## src/rtl/gf_mul_pkg.sv

```systemverilog
// Shared constants and FSM encoding for the GF(2^12) multiplier and
// reduction stages.
package gf_mul_pkg;

  localparam int N = 12;

  // f(x) = x^12 + x^3 + 1
  localparam logic [N:0] POLY = 13'h1009;

  typedef enum logic [1:0] {
    IDLE   = 2'd0,
    REDUCE = 2'd1,
    DONE   = 2'd2
  } state_t;

endpackage

```

## src/rtl/gf_reduce_step.sv

```systemverilog
// One reduction step: clears bit k of acc by XOR-ing in f(x) aligned to k,
// when that bit is set. Purely combinational.
module gf_reduce_step #(
  parameter int         N    = gf_mul_pkg::N,
  parameter logic [N:0] POLY = gf_mul_pkg::POLY,
  parameter int         KW   = $clog2(2*N-1)
) (
  input  logic [2*N-2:0] acc,
  input  logic [KW-1:0]  k,
  output logic [2*N-2:0] next
);

  localparam logic [2*N-2:0] POLY_EXT = {{(N-2){1'b0}}, POLY};

  // NOTE: next gets its default before the conditional update, so every
  // path assigns it and no latch is inferred.
  always_comb begin
    next = acc;
    if (int'(k) >= N && int'(k) <= 2*N-2 && acc[k]) begin
      next = acc ^ (POLY_EXT << (int'(k) - N));
    end
  end

endmodule

```

## src/rtl/gf2m_reduce_seq.sv

```systemverilog
// Bit-serial reduction of a 2N-1 bit carry-less product modulo f(x), with
// valid/ready handshakes on both sides and fixed N+1 cycle initiation interval.
module gf2m_reduce_seq
  import gf_mul_pkg::*;
#(
  parameter int         N    = gf_mul_pkg::N,
  parameter logic [N:0] POLY = gf_mul_pkg::POLY
) (
  input  logic           clk,
  input  logic           rst,
  input  logic           in_valid,
  output logic           in_ready,
  input  logic [2*N-2:0] prod,
  output logic           out_valid,
  input  logic           out_ready,
  output logic [N-1:0]   r,
  output logic           busy
);

  localparam int KW = $clog2(2*N-1);

  state_t           state_q, state_d;
  logic [2*N-2:0]   acc_q;
  logic [2*N-2:0]   acc_step;
  logic [KW-1:0]    k_q;
  logic [N-1:0]     r_q;
  logic             out_valid_q;
  logic             last_step;

  gf_reduce_step #(
    .N    (N),
    .POLY (POLY),
    .KW   (KW)
  ) u_step (
    .acc  (acc_q),
    .k    (k_q),
    .next (acc_step)
  );

  assign last_step = (k_q == KW'(N));

  always_comb begin
    state_d = state_q;
    unique case (state_q)
      IDLE:    if (in_valid)  state_d = REDUCE;
      REDUCE:  if (last_step) state_d = DONE;
      DONE:    if (out_ready) state_d = IDLE;
      default: state_d = IDLE;
    endcase
  end

  // NOTE: all sequential state uses non-blocking assignments so every
  // register samples the pre-edge values of the others.
  always_ff @(posedge clk or posedge rst) begin
    if (rst) begin
      state_q     <= IDLE;
      acc_q       <= '0;
      k_q         <= '0;
      r_q         <= '0;
      out_valid_q <= 1'b0;
    end else begin
      state_q <= state_d;
      unique case (state_q)
        IDLE: begin
          if (in_valid) begin
            acc_q <= prod;
            k_q   <= KW'(2*N-2);
          end
        end
        REDUCE: begin
          acc_q <= acc_step;
          // k parks at N on the final step so it never leaves N..2N-2
          if (last_step) begin
            r_q         <= acc_step[N-1:0];
            out_valid_q <= 1'b1;
          end else begin
            k_q <= k_q - 1'b1;
          end
        end
        DONE: begin
          if (out_ready) out_valid_q <= 1'b0;
        end
        default: ;
      endcase
    end
  end

  assign in_ready  = (state_q == IDLE);
  assign busy      = (state_q != IDLE);
  assign out_valid = out_valid_q;
  assign r         = r_q;

endmodule

```

## config.mk

```make
export PLATFORM = asap7
export DESIGN_NAME = gf2m_reduce_seq
export DESIGN_NICKNAME = d
export VERILOG_FILES = /design/src/rtl/gf_mul_pkg.sv /design/src/rtl/gf_reduce_step.sv /design/src/rtl/gf2m_reduce_seq.sv
export SDC_FILE = /design/constraint.sdc
export NUM_CORES = 1
export LEC_CHECK = 0
export BUFFER_PORTS_ARGS = -buffer_cell BUFx2_ASAP7_75t_R
export CORE_MARGIN = 0.75
export CORE_UTILIZATION = 60
export CORNER = TC
export CTS_BUF_LIST = BUFx8_ASAP7_75t_R
export DETAILED_ROUTE_END_ITERATION = 16
export GPL_ROUTABILITY_DRIVEN = 0
export GPL_TIMING_DRIVEN = 0
export PLACE_DENSITY = 0.8
export SYNTH_ARGS = -nofsm -noshare
export SYNTH_HDL_FRONTEND = slang
export SYNTH_SLANG_ARGS = --single-unit
```

## constraint.sdc

```tcl
# times in ps, capacitances in fF
create_clock -name clk -period 395 [get_ports clk]
set_input_delay 59.25 -clock clk [delete_from_list [all_inputs] [get_ports clk]]
set_output_delay 59.25 -clock clk [all_outputs]
set_load 5 [all_outputs]
```

### Word-level counts from Yosys, hierarchy flattened

Index checks and enable logic that the tools add are counted.

| operators by class | value |
|---|---|
| $add $sub $neg | 2 |
| order comparisons | 3 |
| equality and inequality tests | 8 |
| shift-type cells | 1 |
| muxes and demuxes | 15 |
| bitwise gates (word level) | 1 |
| reduce and logical (&&, ||, !) cells | 12 |

Operators with widths:

| operator | number |
|---|---|
| 2-to-1 mux 23 bit | 2 |
| case mux 23 bit (2 select lines) | 1 |
| left shift 13 x 32 -> 23 bit (first input constant) | 1 |
| bitwise XOR 23 bit | 1 |
| AND reduction 3 bit | 4 |
| 2-to-1 mux 5 bit | 2 |
| case mux 5 bit (2 select lines) | 1 |
| inequality test 2 bit (second input constant) | 4 |
| less-than comparator 5 x 6 -> 1 bit (second input constant) | 1 |
| 2-to-1 mux 2 bit | 3 |
| case mux 2 bit (3 select lines) | 1 |
| nonzero test 2 bit | 3 |
| subtractor 5 x 4 -> 6 bit (second input constant) | 1 |
| binary-select mux 1 bit (select 5 bit) | 1 |
| == test 5 x 4 -> 1 bit (second input constant) | 1 |
| >= comparator 5 x 4 -> 1 bit (second input constant) | 1 |
| <= comparator 5 bit (second input constant) | 1 |
| subtractor 5 x 1 -> 5 bit (second input constant) | 1 |
| AND reduction 2 bit | 2 |
| 2-to-1 mux 1 bit | 3 |
| == test 2 x 1 -> 1 bit (second input constant) | 1 |
| == test 2 bit (second input constant) | 1 |
| logical AND 1 bit | 2 |
| logical NOT 2 bit | 1 |
| other kinds (2) | 2 |

| word-level totals | value |
|---|---|
| flip-flop bits (word level) | 43 |
| input port bits | 27 |
| output and inout bits | 15 |
| logic and storage cells | 48 |

### Longest topological paths before layout

| logic depth | value |
|---|---|
| word-level depth | 5 |
| gate-level depth with buffers | 9 |
| depth with buffers taken out | 7 |

### Modules after synthesis

Synthesis repeated with hierarchy kept, for this count alone.

| second synthesis, totals | value |
|---|---|
| cell total of the unflattened synthesis | 370 |
| area total of the unflattened synthesis | 46.612 sq um |

Modules (own cells, without submodules):

| module | times used | cells an instance | area each (sq um) | seq. area each (sq um) |
|---|---|---|---|---|
| gf2m_reduce_seq | 1 | 257 | 34.438 | 16.300 |
| gf_reduce_step | 1 | 113 | 12.174 | 0.000 |

### Worst setup path after synthesis

Ideal clock, no wire load.

| path | value |
|---|---|
| path type | flip-flop to flip-flop |
| start | register k_q[1] |
| end | register acc_q[16] |
| library setup time | 8.6 ps |
| arrival | 320.1 ps |
| required time | 386.4 ps |
| setup slack | 66.2 ps |
| stages on the path, launching flop included | 9 |
| path buffers | 2 |
| period minus slack after synthesis | 328.8 ps |
| cells stage by stage | DFFASRHQNx1 BUFx2 OA211x2 OR3x1 AO32x2 AND2x4 BUFx12f OA211x2 AO221x2 |

| on the way | value |
|---|---|
| longest elaborated chain between the ends | 5 |
| elaborated cells on any way between the ends | 13 |
| classes of those cells | add/sub: 1; order compare: 2; eq/ne: 1; shift: 1; mux: 4; bitwise: 1; reduce/logical: 3 |

Ends and longest elaborated chain:

| element | RTL line | text |
|---|---|---|
| start: declaration | gf2m_reduce_seq.sv:25 | `logic [KW-1:0] k_q;` |
| start signal: assignment | gf2m_reduce_seq.sv:67 | `k_q <= KW'(2*N-2);` |
| start signal: assignment | gf2m_reduce_seq.sv:77 | `k_q <= k_q - 1'b1;` |
| subtractor 5 x 4 -> 6 bit, or another cell as far along | gf_reduce_step.sv:20 | `next = acc ^ (POLY_EXT << (int'(k) - N));` |
| left shift 13 x 32 -> 23 bit, or another cell as far along | gf_reduce_step.sv:20 |  |
| bitwise XOR 23 bit / logical AND 1 bit (equally long branches) | gf_reduce_step.sv:20, gf_reduce_step.sv:19 |  |
| 2-to-1 mux 23 bit / inequality test 2 x 1 -> 1 bit (equally long branches) | n/a |  |
| case mux 23 bit (2 select lines) / AND reduction 3 bit (equally long branches) | n/a |  |
| end signal: assignment | gf2m_reduce_seq.sv:66 | `acc_q <= prod;` |
| end signal: assignment | gf2m_reduce_seq.sv:71 | `acc_q <= acc_step;` |
| end: declaration | gf2m_reduce_seq.sv:23 | `logic [2*N-2:0] acc_q;` |

Parallel ways exist; a longest one is shown, timed or not. The select of a mux whose other input is x is not followed.
A chain may end at the register's enable or synchronous reset.

### Worst setup path after layout

| path | value |
|---|---|
| start | register k_q[1] |
| end | register acc_q[11] |

| on the way | value |
|---|---|
| longest elaborated chain between the ends | 5 |
| elaborated cells on any way between the ends | 11 |
| classes of those cells | add/sub: 1; order compare: 2; shift: 1; mux: 4; bitwise: 1; reduce/logical: 2 |

Ends and longest elaborated chain:

| element | RTL line | text |
|---|---|---|
| subtractor 5 x 4 -> 6 bit, or another cell as far along | gf_reduce_step.sv:20 |  |
| left shift 13 x 32 -> 23 bit, or another cell as far along | gf_reduce_step.sv:20 |  |
| bitwise XOR 23 bit / logical AND 1 bit (equally long branches) | gf_reduce_step.sv:20, gf_reduce_step.sv:19 |  |
| 2-to-1 mux 23 bit (*) | gf_reduce_step.sv:19 | `if (int'(k) >= N && int'(k) <= 2*N-2 && acc[k]) begin` |
| case mux 23 bit (2 select lines) (*) | gf2m_reduce_seq.sv:63 | `unique case (state_q)` |

Mark *: on every way between the ends. The rest lies on a longest branch, timed or not. The select of a mux whose other input is x is not followed.

==> out/results.tsv <==
metric	value	unit
GRT Resource Usage Total	12.5	%
status	finished, final reports clean	
Adder-Cell Fraction of Synth Area	0	%
Routed WL	1020	um
Core Area	71.9	um^2
Crit Reg-Reg Endpoint	acc_q[11]	
Synth area leader	DFFASRHQNx1	
hold buffer count at cts	0	
final net count	468	
Placed Area	51.5	um^2
Worst setup SP type	flop	
Gates resized, CTS repair	0	
CTS max path bufs	2	
Synth top area share	36.6	%
vias	3722	
yosys synthesis warning count	1	
worst path cell trace	BUFx2 > BUFx2 > INVx2 > AND2x2 > NOR2x1 > AND4x1 > AND3x1 > AO21x1 > AO22x1	
P per Cell Area	19200	nW/um^2
post-synth cell types	38	
f_max	2750	MHz
n_diodes	0	
largest net degree at the start of global routing	31	
TritonCTS Sinks	43	
CTS clk-pin slew, worst paths	19	ps
Worst setup EP type	flop	
register bit total from synthesis	43	
most common cell after layout, fill and taps aside	BUFx2	
Root Buffer	BUFx8	
Avg WL per Cell	2.03	um
fin area	52.7	um^2
Starting Density	62.0	%
worst reg-to-reg setup slack	31	ps
Worst Path Buf+Inv	3	
Cells after Synth	350	
Num CTS Buffers	5	
Critical Path Sink	acc_q[11]	
Mean Syn Cell Area	0.127	um^2
simple-gate area share of the yosys netlist	24.9	%
Worst EP required	426	ps
r2r startpoint	k_q[1]	
CP delay by family, top	simple AND/OR/NAND/NOR gates	
final setup vio count	0	
total gr overflow	0	
Routed Antenna Nets	0	
Period minus WS final	364	ps
critical path depth	9	
P_leak	38.3	nW
Final period util	92.1	%
unrepaired setup endpoints after global routing	no	
largest family of logic cells by synthesized area	compound AO/OA/AOI/OAI gates	
Chip Width	10.1	um
Site Rows	31	
Fin Hold WS	19.8	ps
Final Non-Filler Cells	504	
Max-cap violations	0	
Setup CP Type	reg2reg	
Worst path most repeated cell	BUFx2	
fraction of final layout cells with drive strength greater than 1	30.3	%
DR DRC count	0	
register area share after synthesis	36.6	%
most frequent cells in the layout	BUFx2, INVx1, DFFASRHQNx1, TIEHIx1, AO21x1	
First DRT Iteration DRCs	111	
Syn-to-layout area delta	18.3	%
Max VDD drop	5.18	mV
Worst-Margin Slew	92.2	ps
first-pass GRT wire length	1590	um
Setup Fix Bufs, Post-CTS	0	
Crit Path Max Fanout	10	
setup TNS	0	ps
HPWL after DPL	778	um
final clock skew	3.45	ps
worst hold path class	in2async	
crit-path max cell delay	63	ps
crit path max-delay cell type	DFFASRHQNx1	
Arr. time, crit path	395	ps
post-placement cell count	496	
Initial DRT Pass Iterations	4	
vias in the first global route	3305	
post-synthesis xor/xnor area fraction	2.88	%
final hold vios	0	
DR vias/cell	7.38	
critical path startpoint	k_q[1]	
area of the die	102	um^2
H-tree depth	2	
die extent in y	10.1	um
Clock Latency Late Sink	49	ps
PortBufs	41	
Final Max Slew Viols	0	
slew margin rel.	71.2	%
R2R depth	9	
TritonCTS clock tree	done	
number of I/O pins	42	
Cell Area, Synth	44.5	um^2
Compound-Gate Fraction of Synth Area	26.2	%
Area contributors post-synth	DFFASRHQNx1, AO21x1, INVx1	
==> Yosys cell counts, drive strengths merged <==
cell / count
OA33: 1
OA22: 1
NAND3: 1
AND3: 24
OR2: 2
NOR2: 14
DFFASRHQN: 43
OAI22: 1
AO21: 40
BUF: 23
INV: 50
AO221: 4
TIEHI: 1
AO32: 10
NOR3: 4
XOR2: 2
OR5: 3
AOI21: 5
OR3: 23
OAI21: 6
AO22: 6
OR4: 2
OA211: 18
NAND2: 23
AOI221: 1
AND2: 16
AND5: 3
AOI211: 2
OA31: 1
OA21: 10
XNOR2: 6
AND4: 4
==> power breakdown <==
part           switching, W  internal, W  leakage [nW]
clock             0.0000451    0.0000533          1.56
sequential        0.0000445     0.000205          7.15
combinational      0.000364     0.000297          29.6
==> metrics by stage <==
stage                     utilization, %  power (W)  worst slack, ps
after floorplan                        -   0.000805             66.2
after global placement              71.2   0.000893             41.6
after detailed placement            71.7   0.000904             33.6
after CTS                           73.3    0.00100             34.0
after global routing                73.3    0.00104             19.2
final                               73.3    0.00101             31.1
==> flip-flops by register name, summed over array words and instances (netlist names) <==
signal / count
acc_q: 23
k_q: 5
out_valid: 1
r: 12
state_q: 2
==> area by class of cell <==
cell class	count	area (um^2)
fillers	420	19.2
repair buffers	42	3.31
well taps	62	1.81
plain buffers	23	1.94
clock inverters	2	0.131
multi-input cells	233	24.1
tie cells	43	1.88
flip-flops and latches	43	16.3
inverters	50	2.22
clock buffers	6	1.05
==> logic make-up (layout without fill, tap and decap cells) <==
group	count (synthesis)	after routing
AOI/OAI and AO/OA	106	106
other	1	43
buffers and inverters	73	123
xor gates and xnor gates	8	8
and+or+nand+nor	119	119
DFF	43	43
==> layer usage <==
metal | global-route usage, % | wire length [um] | part of all wire (%)
M2 | 31.4 | 357 | 35
M7 | 0 | 0 | 0
M5 | 3.05 | 25 | 2.4
M6 | 0 | 0 | 0
M3 | 24.1 | 488 | 48
M4 | 2.88 | 153 | 15
==> worst min path at each step <==
stage | endpoint | cells after the start | startpoint
6_report | acc_q[22] | 2 | rst
5_1_grt | acc_q[22] | 2 | rst
4_1_cts | acc_q[22] | 2 | rst
3_5_place_dp | acc_q[1] | 1 | acc_q[1]
3_3_place_gp | acc_q[1] | 1 | acc_q[1]
2_1_floorplan | r[0] | 1 | r[0]
Power figures use the tool's default switching activity.
